`src/rtl/snd_pkg.sv`:
```
// Shared buzzer definitions: sound codes, per-code playback lengths and scheduler states.
// The buzzer player decodes the same code constants.
package snd_pkg;

    localparam int CNT_W = 11;

    localparam logic [3:0] KEY0      = 4'h0;
    localparam logic [3:0] KEY1      = 4'h1;
    localparam logic [3:0] KEY2      = 4'h2;
    localparam logic [3:0] KEY3      = 4'h3;
    localparam logic [3:0] KEY4      = 4'h4;
    localparam logic [3:0] KEY5      = 4'h5;
    localparam logic [3:0] KEY6      = 4'h6;
    localparam logic [3:0] KEY7      = 4'h7;
    localparam logic [3:0] KEY8      = 4'h8;
    localparam logic [3:0] KEY9      = 4'h9;
    localparam logic [3:0] SND_CLEAR = 4'hA;
    localparam logic [3:0] SND_CLOSE = 4'hB;
    localparam logic [3:0] SND_OPEN  = 4'hC;
    localparam logic [3:0] SND_DEL   = 4'hD;
    localparam logic [3:0] SND_ERR   = 4'hE;
    localparam logic [3:0] SND_NONE  = 4'hF;

    // Lengths in ms, already including the player's safety margin
    localparam logic [CNT_W-1:0] LEN_KEY   = 11'd125;
    localparam logic [CNT_W-1:0] LEN_CLEAR = 11'd375;
    localparam logic [CNT_W-1:0] LEN_CLOSE = 11'd1125;
    localparam logic [CNT_W-1:0] LEN_OPEN  = 11'd875;
    localparam logic [CNT_W-1:0] LEN_DEL   = 11'd250;
    localparam logic [CNT_W-1:0] LEN_ERR   = 11'd250;
    localparam logic [CNT_W-1:0] LEN_NONE  = 11'd0;

    typedef enum logic [2:0] {
        ST_IDLE  = 3'd0,
        ST_SETUP = 3'd1,
        ST_TRIG  = 3'd2,
        ST_PLAY  = 3'd3,
        ST_GAP   = 3'd4
    } state_t;

endpackage

```
`src/rtl/snd_scheduler_if.sv`:
```
// Requester / player bus of the sound scheduler.
// master = requesting side and player, slave = scheduler.
interface snd_scheduler_if #(
    parameter int N_SRC = 4,
    parameter int SRC_W = 2
);
    logic [N_SRC-1:0]   req;
    logic [4*N_SRC-1:0] req_code;
    logic [N_SRC-1:0]   ack;
    logic [N_SRC-1:0]   drop;
    logic [3:0]         snd_sel;
    logic               music;
    logic               busy;
    logic [SRC_W-1:0]   cur_src;

    modport master (
        output req, req_code,
        input  ack, drop, snd_sel, music, busy, cur_src
    );

    modport slave (
        input  req, req_code,
        output ack, drop, snd_sel, music, busy, cur_src
    );
endinterface

```
`src/rtl/snd_len_rom.sv`:
```
// Sound code to playback length (ms) lookup; unknown codes map to zero length.
module snd_len_rom
    import snd_pkg::*;
(
    input  logic [3:0]       code,
    output logic [CNT_W-1:0] len
);

    always_comb begin
        len = LEN_NONE;
        case (code)
            KEY0, KEY1, KEY2, KEY3, KEY4,
            KEY5, KEY6, KEY7, KEY8, KEY9: len = LEN_KEY;
            SND_CLEAR:                    len = LEN_CLEAR;
            SND_CLOSE:                    len = LEN_CLOSE;
            SND_OPEN:                     len = LEN_OPEN;
            SND_DEL:                      len = LEN_DEL;
            SND_ERR:                      len = LEN_ERR;
            SND_NONE:                     len = LEN_NONE;
            default:                      len = LEN_NONE;
        endcase
    end

endmodule

```
`src/rtl/snd_scheduler.sv`:
```
// Fixed-priority buzzer request scheduler with one pending slot per source.
//   state | meaning
//   IDLE  | no sound; dispatch lowest-index pending slot
//   SETUP | snd_sel settling before the trigger
//   TRIG  | one-cycle music pulse, ms counter cleared
//   PLAY  | count ms up to the code length
//   GAP   | silent gap of GAP_MS before the next sound
module snd_scheduler
    import snd_pkg::*;
#(
    parameter int N_SRC   = 4,
    parameter int GAP_MS  = 30,
    parameter int PREEMPT = 1
) (
    input logic           clk_in,
    input logic           rst,
    input logic           tick_1ms,
    snd_scheduler_if.slave bus
);

    localparam int SRC_W = (N_SRC > 1) ? $clog2(N_SRC) : 1;
    localparam logic [CNT_W-1:0] GAP_LEN = CNT_W'(GAP_MS);
    localparam logic [CNT_W-1:0] CNT_MAX = '1;

    state_t           state;
    logic [N_SRC-1:0] slot_vld;
    logic [3:0]       slot_code [N_SRC];
    logic [CNT_W-1:0] slot_len  [N_SRC];
    logic [CNT_W-1:0] req_len   [N_SRC];
    logic [N_SRC-1:0] req_ok;
    logic [N_SRC-1:0] disp_oh;
    logic [N_SRC-1:0] ack_r, drop_r;

    logic             pend_any;
    logic [SRC_W-1:0] pend_idx;
    logic             preempt_hit, dispatch;
    logic [3:0]       sel_code;
    logic [CNT_W-1:0] sel_len;

    logic [CNT_W-1:0] len_r, cnt, cnt_inc;
    logic [3:0]       snd_sel_r;
    logic             music_r, busy_r;
    logic [SRC_W-1:0] cur_src_r;

    // Zero-length codes are acked but never occupy a slot
    for (genvar g = 0; g < N_SRC; g++) begin : g_req
        snd_len_rom u_len_rom (
            .code (bus.req_code[4*g +: 4]),
            .len  (req_len[g])
        );
        assign req_ok[g] = bus.req[g] && (req_len[g] != '0);
    end

    always_comb begin
        pend_any = 1'b0;
        pend_idx = '0;
        for (int i = N_SRC - 1; i >= 0; i--) begin
            if (slot_vld[i]) begin
                pend_any = 1'b1;
                pend_idx = SRC_W'(i);
            end
        end
    end

    assign preempt_hit = (PREEMPT != 0) && pend_any && (pend_idx < cur_src_r) &&
                         ((state == ST_PLAY) || (state == ST_GAP));
    assign dispatch    = ((state == ST_IDLE) && pend_any) || preempt_hit;
    assign disp_oh     = dispatch ? (N_SRC'(1) << pend_idx) : '0;
    assign sel_code    = slot_code[pend_idx];
    assign sel_len     = slot_len[pend_idx];
    assign cnt_inc     = (cnt == CNT_MAX) ? cnt : cnt + 1'b1;

    // A request in the same cycle its slot is dispatched refills the slot
    always_ff @(posedge clk_in or negedge rst) begin
        if (!rst) begin
            slot_vld <= '0;
            ack_r    <= '0;
            drop_r   <= '0;
            for (int i = 0; i < N_SRC; i++) begin
                slot_code[i] <= SND_NONE;
                slot_len[i]  <= '0;
            end
        end else begin
            ack_r <= bus.req;
            for (int i = 0; i < N_SRC; i++) begin
                drop_r[i] <= req_ok[i] && slot_vld[i] && !disp_oh[i];
                if (req_ok[i]) begin
                    slot_vld[i]  <= 1'b1;
                    slot_code[i] <= bus.req_code[4*i +: 4];
                    slot_len[i]  <= req_len[i];
                end else if (disp_oh[i]) begin
                    slot_vld[i] <= 1'b0;
                end
            end
        end
    end

    always_ff @(posedge clk_in or negedge rst) begin
        if (!rst) begin
            state     <= ST_IDLE;
            snd_sel_r <= SND_NONE;
            music_r   <= 1'b0;
            busy_r    <= 1'b0;
            cur_src_r <= '0;
            len_r     <= '0;
            cnt       <= '0;
        end else begin
            music_r <= 1'b0;
            if (dispatch) begin
                state     <= ST_SETUP;
                snd_sel_r <= sel_code;
                cur_src_r <= pend_idx;
                len_r     <= sel_len;
                busy_r    <= 1'b1;
                cnt       <= '0;
            end else begin
                case (state)
                    ST_SETUP: begin
                        state   <= ST_TRIG;
                        music_r <= 1'b1;
                    end
                    ST_TRIG: begin
                        state <= ST_PLAY;
                        cnt   <= '0;
                    end
                    ST_PLAY: begin
                        if (cnt == len_r) begin
                            state <= ST_GAP;
                            cnt   <= '0;
                        end else if (tick_1ms) begin
                            cnt <= cnt_inc;
                        end
                    end
                    ST_GAP: begin
                        if (cnt == GAP_LEN) begin
                            state  <= ST_IDLE;
                            busy_r <= 1'b0;
                        end else if (tick_1ms) begin
                            cnt <= cnt_inc;
                        end
                    end
                    ST_IDLE: begin
                        busy_r <= 1'b0;
                    end
                    default: begin
                        state  <= ST_IDLE;
                        busy_r <= 1'b0;
                    end
                endcase
            end
        end
    end

    assign bus.ack     = ack_r;
    assign bus.drop    = drop_r;
    assign bus.snd_sel = snd_sel_r;
    assign bus.music   = music_r;
    assign bus.busy    = busy_r;
    assign bus.cur_src = cur_src_r;

endmodule

```
`src/flat_wrapper.sv`:
```
// flat-port wrapper written by rule: the top's interface ports become plain ports
module snd_scheduler_flat import snd_pkg::*;
#(
    parameter int N_SRC   = 4,
    parameter int GAP_MS  = 30,
    parameter int PREEMPT = 1
)
  (clk_in, rst, tick_1ms, bus_req, bus_req_code, bus_ack, bus_drop, bus_snd_sel, bus_music, bus_busy, bus_cur_src);
  snd_scheduler_if #(.N_SRC(N_SRC), .SRC_W(2)) bus_i ();
  input logic clk_in;
  input logic rst;
  input logic tick_1ms;
  input wire logic [$bits(bus_i.req)-1:0] bus_req;
  input wire logic [$bits(bus_i.req_code)-1:0] bus_req_code;
  output wire logic [$bits(bus_i.ack)-1:0] bus_ack;
  output wire logic [$bits(bus_i.drop)-1:0] bus_drop;
  output wire logic [$bits(bus_i.snd_sel)-1:0] bus_snd_sel;
  output wire logic [$bits(bus_i.music)-1:0] bus_music;
  output wire logic [$bits(bus_i.busy)-1:0] bus_busy;
  output wire logic [$bits(bus_i.cur_src)-1:0] bus_cur_src;
  assign bus_i.req = bus_req;
  assign bus_i.req_code = bus_req_code;
  assign bus_ack = bus_i.ack;
  assign bus_drop = bus_i.drop;
  assign bus_snd_sel = bus_i.snd_sel;
  assign bus_music = bus_i.music;
  assign bus_busy = bus_i.busy;
  assign bus_cur_src = bus_i.cur_src;
  snd_scheduler #(.N_SRC(N_SRC), .GAP_MS(GAP_MS), .PREEMPT(PREEMPT)) u_core (.clk_in(clk_in), .rst(rst), .tick_1ms(tick_1ms), .bus(bus_i));
endmodule
```
`config.mk`:
```
export PLATFORM = asap7
export DESIGN_NAME = snd_scheduler_flat
export DESIGN_NICKNAME = d
export VERILOG_FILES = /design/src/rtl/snd_pkg.sv /design/src/rtl/snd_scheduler_if.sv /design/src/rtl/snd_len_rom.sv /design/src/rtl/snd_scheduler.sv /design/src/flat_wrapper.sv
export SDC_FILE = /design/constraint.sdc
export NUM_CORES = 1
export LEC_CHECK = 0
export BUFFER_PORTS_ARGS = -buffer_cell BUFx4_ASAP7_75t_R
export CAP_MARGIN = 15
export CORE_MARGIN = 1.2
export CORE_UTILIZATION = 55
export CORNER = BC
export DETAILED_ROUTE_END_ITERATION = 8
export PLACE_DENSITY = 0.72
export SLEW_MARGIN = 40
export SYNTH_ARGS = -nofsm -noshare
export SYNTH_HDL_FRONTEND = slang
export SYNTH_SLANG_ARGS = --single-unit
```
`constraint.sdc`:
```
# times in ps, capacitances in fF
create_clock -name clk_in -period 410 [get_ports clk_in]
set_input_delay 0 -clock clk_in [delete_from_list [all_inputs] [get_ports clk_in]]
set_output_delay 0 -clock clk_in [all_outputs]
set_load 2 [all_outputs]
```
==> impl_metrics.env, run 1 <==
export IMPL_status="complete, no violations"
export IMPL_worst_path_max_fanout=49
export IMPL_grt_max_degree=101
export IMPL_slew_viol_final=0
export IMPL_grtUsagem4_pct=1.76
export IMPL_num_vias=6284
export IMPL_wl_per_cell_um=1.88
export IMPL_drc=0
export IMPL_stdcell_count=901
export IMPL_core_um2=150
export IMPL_row_count=45
export IMPL_cts_tree="done"
export IMPL_slew_headroom_pct=60.3
export IMPL_grt_busiest_layer="M2"
export IMPL_hpwl_um=1160
export IMPL_gr_usage_all_layers_pct=9.79
export IMPL_grt_pass1_wl_um=2740
export IMPL_port_buffers=38
export IMPL_skew_ps=3.32
export IMPL_ys_flop_type="DFFASRHQNx1"
export IMPL_drt_iter0_drc=197
export IMPL_avgSynthCellArea_um2=0.139
export IMPL_postRouteAntennaNets=0
export IMPL_ios=39
export IMPL_cts_root_buf="BUFx4"
export IMPL_synthesis_area_um2=84.4
export IMPL_antenna_cells=0
export IMPL_drt_m2_wl_um=606
export IMPL_wl_m3_um=878
export IMPL_end_kind="flip-flop"
export IMPL_numCtsBuffers=9
export IMPL_fin_total_pwr_w=0.00116
export IMPL_fmax_ghz=3.55
export IMPL_clockBufferDepth=2
export IMPL_start_util_pct=56.5
export IMPL_period_share_pct=68.8
export IMPL_cp_start_kind="flip-flop"
export IMPL_drive_gt1_share_pct=32.2
export IMPL_synth_cell_types=35
export IMPL_overflow=0
export IMPL_cap_viol_max_count=0
export IMPL_final_util_pct=67.7
export IMPL_grtUsagem3_pct=19.8
export IMPL_m2_usage_pct=23.5
export IMPL_synthArstFlopShare_pct=100
export IMPL_setup_tns_ps=0
export IMPL_die_x_um=14.8
export IMPL_leakage_nw=50.1
export IMPL_dr_pass1_iters=4
export IMPL_setup_violations=0
export IMPL_htree_levels=3
export IMPL_yosysWarnings=1
export IMPL_grt_pass1_vias=5607
export IMPL_hp_class="input port to flip-flop"
export IMPL_die_area_um2=219
export IMPL_clock_sinks=100
export IMPL_ir_worst_vdd_mv=3.19
export IMPL_whs_ps=2.15
export IMPL_area_delta_synth_final_pct=19.9
export IMPL_final_min_clock_period_ps=282
export IMPL_worst_slew_pin_slew_ps=127
export IMPL_wl_m4_um=171
export IMPL_rsz0062_at_grt="no"
export IMPL_worstPathRequired_ps=455
export IMPL_layout_nets=830
export IMPL_dp_cells=792
export IMPL_routed_wl_um=1700
export IMPL_viasPerCell=6.97
export IMPL_place_congestion=0.551
export IMPL_hold_viol=0
export IMPL_path_class="flip-flop to flip-flop"
export IMPL_ys_ff_latch=100
export IMPL_insertion_delay_ps=49
export IMPL_cts_resized=0
export IMPL_cellPowerDensity_nw_per_um2=11500
export IMPL_die_h_um=14.8
export IMPL_worst_r2r_setup_slack_ps=128
export IMPL_yosysSeqAreaShare_pct=44.9
export IMPL_synth_cells=607
export IMPL_cts_clk_slew_worst_paths_ps=20
export IMPL_arrival_ps=327
cell usage in the layout (no fill, tap or decap), types with 2 or more instances in the layout:
cell	netlist	layout
DFFASRHQNx1	100	100
TIEHIx1	1	100
BUFx2	38	93
INVx1	85	85
OA21x2	58	58
BUFx4	0	47
NAND2x1	46	46
AND3x1	42	42
OAI21x1	42	42
AO21x1	34	34
OR4x1	22	22
AND2x2	20	20
AO32x1	20	20
AO221x1	15	15
XOR2x2	13	13
NOR2x1	11	11
OR2x2	8	8
OA211x2	8	8
OR3x1	7	7
AOI21x1	6	6
AND4x1	5	5
BUFx8	0	4
OR5x1	3	3
AND5x1	3	3
AOI22x1	3	3
NOR3x1	2	2
OAI22x1	2	2
AO21x2	2	2
BUFx16f	0	2
worst paths after layout:
check / from / end / cells after the start
setup / recovery: u_core.slot_vld[0] / u_core.state[1] / 5
hold reg to reg: u_core.slot_len[6] / u_core.slot_len[6] / 1
max in group asynchronous: rst / u_core.slot_code[4] / 7
hold / removal: bus_req[0] / u_core.bus.ack[0] / 4
min in group asynchronous: rst / u_core.bus.snd_sel[2] / 6
setup reg to reg: u_core.slot_vld[0] / u_core.state[1] / 5
power breakdown:
part / internal, W / leakage (nW) / switching, W / total, W
sequential: 0.000386 / 11.7 / 0.0000485 / 0.000435
clock: 0.000116 / 1.57 / 0.000116 / 0.000232
combinational: 0.000246 / 36.8 / 0.000248 / 0.000495
cell usage after synthesis (5+ instances only):
library cell  count  area [um^2]
OA211x2           8        0.933
OAI21x1          42         4.90
OR4x1            22         2.25
NAND2x1          46         4.02
XOR2x2           13         2.08
NOR2x1           11        0.962
OR3x1             7        0.612
BUFx2            38         2.77
OR2x2             8        0.700
AO21x1           34         2.97
AO32x1           20         2.33
AND4x1            5        0.510
AOI21x1           6        0.700
OA21x2           58         5.92
AO221x1          15         2.19
INVx1            85         3.72
AND3x1           42         3.67
AND2x2           20         1.75
DFFASRHQNx1     100         37.9
what timing repair did:
action / 4_1_cts / 5_1_grt
hold buffers: 87 / 5
hold endpoints to repair: 132 / 27
setup buffers: 0 / 0
metrics by stage:
step                instance area, um^2  worst slack [ps]
finish                              101               128
global route                        101               113
CTS                                 100               128
detailed placement                 92.0               133
global placement                   92.0               134
floorplan                          88.8               187
layer usage:
metal  vias to the layer above  part of all wire (%)
M2                        3423                    36
M6                           0                     0
M7                           -                     0
M5                           0                   2.3
M1                        2397                     -
M3                         418                    52
M4                          46                    10
logic make-up after synthesis:
| group | synth area share (%) |
|---|---|
| compound gates | 25.4 |
| flops | 44.9 |
| buf+inv | 8.55 |
| xor+xnor | 2.66 |
| other cells | 0.0518 |
| simple gates | 18.5 |
worst max-delay path: stages (launching register included):
cell and delay [ps]:
DFFASRHQNx1 52, AND2x2 56, AO32x1 39, AO221x1 52
AO21x2 45, AO32x1 27
sequential cells by signal, indices dropped and copies added, names as in the netlist, 4 cells and up:
signal and flops:
u_core.bus.ack 4, u_core.slot_len 40, u_core.len_r 10, u_core.bus.drop 4, u_core.slot_vld 4, u_core.bus.snd_sel 4
u_core.cnt 11, u_core.slot_code 16
final cells by class:
class | count | area, um^2
Timing Repair Buffer | 133 | 11.3
Tie cell | 100 | 4.37
Tap cell | 90 | 2.62
Clock buffer | 15 | 1.92
Sequential cell | 100 | 37.9
Fill cell | 780 | 48.4
Inverter | 86 | 3.81
Multi-Input combinational cell | 377 | 39.3
(Power assumes the default switching activity.)
==> run 2: changes to the inputs <==
PLACE_DENSITY = 0.75   (was 0.72)
clock period = 240 ps   (was 410 ps; I/O delays follow)
==> impl_metrics.env, run 2 (synthesized netlist as in run 1, its figures left out) <==
export IMPL_slew_headroom_pct=46.7
export IMPL_die_area_um2=219
export IMPL_cts_tree="done"
export IMPL_final_min_clock_period_ps=234
export IMPL_cts_clk_slew_worst_paths_ps=22
export IMPL_rsz0062_at_grt="no"
export IMPL_die_h_um=14.8
export IMPL_clock_sinks=100
export IMPL_stdcell_count=916
export IMPL_die_x_um=14.8
export IMPL_start_util_pct=56.5
export IMPL_leakage_nw=51.3
export IMPL_largest_register_ffs=40
export IMPL_routed_wl_um=1780
export IMPL_dr_pass1_iters=5
export IMPL_viasPerCell=7.09
export IMPL_path_class="flip-flop to flip-flop"
export IMPL_insertion_delay_ps=50
export IMPL_seqCellArea_um2=37.9
export IMPL_row_count=45
export IMPL_num_vias=6495
export IMPL_status="complete, no violations"
export IMPL_cts_setup_buffers=0
export IMPL_fmax_ghz=4.27
export IMPL_internal_power_w=0.00123
export IMPL_grt_pass1_vias=5917
export IMPL_period_share_pct=97.6
export IMPL_rr_endpoint="u_core.bus.snd_sel[2]"
export IMPL_reg_top3="u_core.slot_len: 40 flops, u_core.slot_code: 16 flops, u_core.cnt: 11 flops"
export IMPL_drive_gt1_share_pct=33.5
export IMPL_clockBufferDepth=2
export IMPL_power_share_switching_pct=36.9
export IMPL_worst_slack_ps=5.64
export IMPL_setup_violations=0
export IMPL_wl_per_cell_um=1.94
export IMPL_cellPowerDensity_nw_per_um2=19200
export IMPL_fillers=800
export IMPL_pre_cts_ws_ps=8.28
export IMPL_place_congestion=0.575
export IMPL_dp_cells=809
export IMPL_cts_root_buf="BUFx4"
export IMPL_multiInputGateArea_um2=39.3
export IMPL_min_path_cells=4
export IMPL_overflow=0
export IMPL_postRouteAntennaNets=0
export IMPL_hold_viol=0
export IMPL_layout_common_cells="100 x DFFASRHQNx1, 100 x TIEHIx1, 93 x BUFx2"
export IMPL_hpwl_um=1250
export IMPL_ios=39
export IMPL_drt_iter0_drc=161
export IMPL_p_sw_w=0.000721
export IMPL_gr_usage_all_layers_pct=10.3
export IMPL_worst_path_max_fanout=29
export IMPL_antenna_cells=0
export IMPL_r2r_start="u_core.slot_vld[0]"
export IMPL_ir_worst_vdd_mv=5.51
export IMPL_min_to="u_core.bus.ack[0]"
export IMPL_worst_r2r_setup_slack_ps=6
export IMPL_comb_power_share_pct=44.2
export IMPL_drc=0
export IMPL_grt_pass1_wl_um=2870
export IMPL_numCtsBuffers=9
export IMPL_hp_class="input port to flip-flop"
export IMPL_layout_nets=845
export IMPL_grt_max_degree=48
export IMPL_worst_slew_pin_slew_ps=170
export IMPL_holdCritStartpoint="bus_req[0]"
export IMPL_cp_start_kind="flip-flop"
export IMPL_end_kind="flip-flop"
export IMPL_setup_tns_ps=0
export IMPL_skew_ps=3.84
export IMPL_arrival_ps=280
export IMPL_worstPathRequired_ps=286
export IMPL_crit_start="u_core.slot_vld[0]"
export IMPL_port_buffers=38
export IMPL_cap_viol_max_count=0
export IMPL_core_um2=150
export IMPL_htree_levels=3
export IMPL_rr_worst_depth=7
export IMPL_clock_power_share_pct=17.6
export IMPL_seqPwrFrac_pct=38.1
export IMPL_area_delta_synth_final_pct=20.6
export IMPL_top_register="u_core.slot_len"
export IMPL_slew_viol_final=0
==> run 2: cell types whose count changed in the layout (fill, tap and decap cells not counted) <==
| cell | delta |
|---|---|
| INVx3 | +1 |
| AO21x1 | -1 |
| BUFx8 | -2 |
| BUFx6f | +2 |
| INVx5 | +1 |
| BUFx16f | -2 |
| INVx4 | +1 |
| BUFx12 | -1 |
| AO21x2 | +1 |
| BUFx3 | +15 |
==> run 2: what timing repair did <==
action	CTS	global route
gates resized for setup	0	1
hold endpoints to repair	117	1
endpoints found under the setup margin	0	1
hold buffers	91	1
==> run 2: cell type report <==
type,count,area share (%)
tap,90,2.58
clock inverter,3,0.258
multi-input combinational,377,38.6
tie,100,4.29
inverter,86,3.73
sequential,100,37.2
timing repair buffer,148,12.0
clock buffer,12,1.32
==> run 2: worst max path at each step <==
stage	end	slack, ps
after detailed placement	u_core.cnt[1]	8
after floorplan	u_core.cnt[1]	17
after CTS	u_core.cnt[1]	6
final	u_core.bus.snd_sel[2]	6
after global routing	u_core.bus.snd_sel[2]	3
after global placement	u_core.cnt[1]	12
==> run 2: critical path, cell delays in order, from the launching register on <==
cell and delay (ps):
DFFASRHQNx1 53, AND2x2 30, BUFx6f 23, NAND2x1 45
AO21x1 24, OAI21x1 7, AO221x1 26, OA21x2 14
==> run 2: layer usage <==
metal / global-route usage [%] / share of wire (%) / vias to the layer above / wire (um)
M7: 0 / 0 / - / 0
M5: 2.44 / 2.5 / 0 / 45
M2: 22.8 / 35 / 3575 / 618
M6: 0 / 0 / 0 / 0
M4: 2.63 / 9.7 / 45 / 172
M1: - / - / 2427 / -
M3: 22.0 / 53 / 448 / 944
==> run 2: per-stage QoR <==
step | hold WS [ps] | instance area, um^2 | utilization (%) | power [W]
floorplan | -25.8 | 88.8 | - | 0.00144
global route | 0.0332 | 102 | 68.1 | 0.00202
global placement | 11.5 | 93.6 | 62.5 | 0.00157
detailed placement | 11.8 | 93.6 | 62.5 | 0.00158
CTS | 0.705 | 102 | 68.1 | 0.00195
finish | 2.33 | 102 | 68.1 | 0.00195
==> run 2: power groups by stage <==
stage	sequential, W	combinational (W)	clock (W)
finish	0.000745	0.000864	0.000345
global route	0.000751	0.000899	0.000368
CTS	0.000745	0.000858	0.000350
detailed placement	0.000761	0.000819	0
global placement	0.000759	0.000808	0
floorplan	0.000741	0.000699	0
==> run 3: changes to the inputs <==
CELL_PAD_IN_SITES_DETAIL_PLACEMENT = 1   (was not set)
CELL_PAD_IN_SITES_GLOBAL_PLACEMENT = 1   (was not set)
CORE_UTILIZATION = 45   (was 55)
GPL_TIMING_DRIVEN = 0   (was not set)
==> impl_metrics.env, run 3 (synthesized netlist as in run 1, its figures left out) <==
export IMPL_status="complete, no violations"
export IMPL_rr_worst_depth=8
export IMPL_fin_total_pwr_w=0.00205
export IMPL_slew_headroom_pct=76.5
export IMPL_r2r_start="u_core.state[2]"
export IMPL_start_util_pct=46.0
export IMPL_final_min_clock_period_ps=235
export IMPL_layout_commonest_cell="BUFx2"
export IMPL_insertion_delay_ps=50
export IMPL_viasPerCell=6.77
export IMPL_overflow=0
export IMPL_worst_slew_pin_slew_ps=75.2
export IMPL_reg_top3="u_core.slot_len: 40 flops, u_core.slot_code: 16 flops, u_core.cnt: 11 flops"
export IMPL_grt_pass1_vias=6161
export IMPL_dr_pass1_iters=4
export IMPL_fillers=1387
export IMPL_dp_cells=837
export IMPL_rr_endpoint="u_core.bus.snd_sel[3]"
export IMPL_slowest_stage="DFFASRHQNx1"
export IMPL_hpwl_um=1380
export IMPL_stdcell_count=956
export IMPL_setup_violations=0
export IMPL_hold_viol=0
export IMPL_holdCritStartpoint="bus_req_code[11]"
export IMPL_path_delay_family="compound AO/OA/AOI/OAI gates"
export IMPL_layout_nets=874
export IMPL_cts_root_buf="BUFx4"
export IMPL_ir_worst_vdd_mv=4.82
export IMPL_grt_max_degree=100
export IMPL_cts_tree="done"
export IMPL_clockBufferDepth=2
export IMPL_min_to="u_core.slot_len[15]"
export IMPL_antenna_cells=0
export IMPL_min_path_cells=5
export IMPL_drc=0
export IMPL_port_buffers=31
export IMPL_final_util_pct=57.1
export IMPL_cts_clk_slew_worst_paths_ps=22
export IMPL_hp_class="input port to flip-flop"
export IMPL_end_kind="flip-flop"
export IMPL_period_share_pct=98.0
export IMPL_die_area_um2=259
export IMPL_die_h_um=16.1
export IMPL_worstPathRequired_ps=277
export IMPL_setup_tns_ps=0
export IMPL_ios=39
export IMPL_path_class="flip-flop to flip-flop"
export IMPL_path_cells="BUFx6f > INVx4 > OR3x2 > AO32x1 > AOI221x1 > OA21x2 > BUFx2 > OA21x2"
export IMPL_crit_path_frequent_cell="OA21x2"
export IMPL_top_register="u_core.slot_len"
export IMPL_drive_gt1_share_pct=35.9
export IMPL_largest_register_ffs=40
export IMPL_grt_pass1_wl_um=3070
export IMPL_rsz0062_at_grt="no"
export IMPL_worst_path_max_fanout=10
export IMPL_numCtsBuffers=9
export IMPL_slew_viol_final=0
export IMPL_wl_per_cell_um=2.03
export IMPL_core_um2=184
export IMPL_num_vias=6468
export IMPL_arrival_ps=273
export IMPL_path_depth=8
export IMPL_cpPeakStageDelay_ps=45
export IMPL_cp_num_buf_inv=3
export IMPL_skew_ps=3.95
export IMPL_worst_r2r_setup_slack_ps=5
export IMPL_clock_sinks=100
export IMPL_routed_wl_um=1940
export IMPL_cellPowerDensity_nw_per_um2=19600
export IMPL_postRouteAntennaNets=0
export IMPL_layout_common_cells="129 x BUFx2, 100 x DFFASRHQNx1, 100 x TIEHIx1"
export IMPL_leakage_nw=54.1
export IMPL_fmax_ghz=4.25
export IMPL_row_count=50
export IMPL_crit_start="u_core.state[2]"
export IMPL_cp_start_kind="flip-flop"
export IMPL_place_congestion=0.585
export IMPL_htree_levels=3
export IMPL_area_delta_synth_final_pct=24.3
export IMPL_die_x_um=16.1
export IMPL_drt_iter0_drc=133
export IMPL_gr_usage_all_layers_pct=9.07
export IMPL_whs_ps=2.15
export IMPL_cap_viol_max_count=0
-- run 3: cell types whose count changed in the layout (fill, tap and decap cells not counted), sizes merged --
cell | before | now
BUF | 160 | 191
INV | 89 | 88
-- run 3: worst max-delay path by stage --
| stage | end | slack (ps) |
|---|---|---|
| after floorplan | u_core.cnt[1] | 17 |
| after global placement | u_core.bus.snd_sel[3] | 4 |
| after detailed placement | u_core.len_r[4] | 1 |
| after CTS | u_core.len_r[6] | 0.2 |
| after global routing | u_core.len_r[2] | 0.1 |
| final | u_core.bus.snd_sel[3] | 5 |
-- run 3: final cells by class --
class / count / area [um^2] / area share [%]
clock inverter: 2 / 0.175 / 0.167
inverter: 86 / 3.81 / 3.63
sequential: 100 / 37.9 / 36.1
buffer: 43 / 3.44 / 3.28
tie: 100 / 4.37 / 4.17
clock buffer: 14 / 1.75 / 1.67
multi-input combinational: 377 / 39.3 / 37.4
timing repair buffer: 134 / 11.3 / 10.8
tap: 100 / 2.92 / 2.78
-- run 3: stage by stage --
stage / setup slack [ps] / instance area, um^2
after floorplan: 17.4 / 88.8
after global placement: 3.94 / 94.9
after detailed placement: 1.15 / 94.9
after CTS: 0.178 / 103
after global routing: 0.125 / 105
final: 4.77 / 105
-- run 3: timing repair --
item / CTS / global route
hold buffers: 90 / 2
setup buffers: 1 / 8
hold endpoints to repair: 127 / 27
pin swaps: 0 / 2
setup endpoints to repair: 9 / 17
resized for setup: 0 / 3
-- run 3: worst reg2reg max path, stage by stage, from the launching register on --
cell	delay, ps
DFFASRHQNx1	45
BUFx6f	18
INVx4	8
OR3x2	29
AO32x1	27
AOI221x1	22
OA21x2	27
BUFx2	27
OA21x2	22
-- run 3: power by group --
part / internal [W] / switching, W / total (W)
Combinational: 0.000468 / 0.000455 / 0.000923
Clock: 0.000185 / 0.000212 / 0.000397
Sequential: 0.000659 / 0.0000747 / 0.000734
Total: 0.00131 / 0.000742 / 0.00205
-- run 3: layer usage --
layer | vias up | track usage [%] | routed length (um)
M4 | 51 | 1.68 | 117
M3 | 270 | 19.1 | 1010
M1 | 2486 | - | -
M2 | 3661 | 20.7 | 751
M7 | - | 0 | 0
M5 | 0 | 2.64 | 62
M6 | 0 | 0 | 0
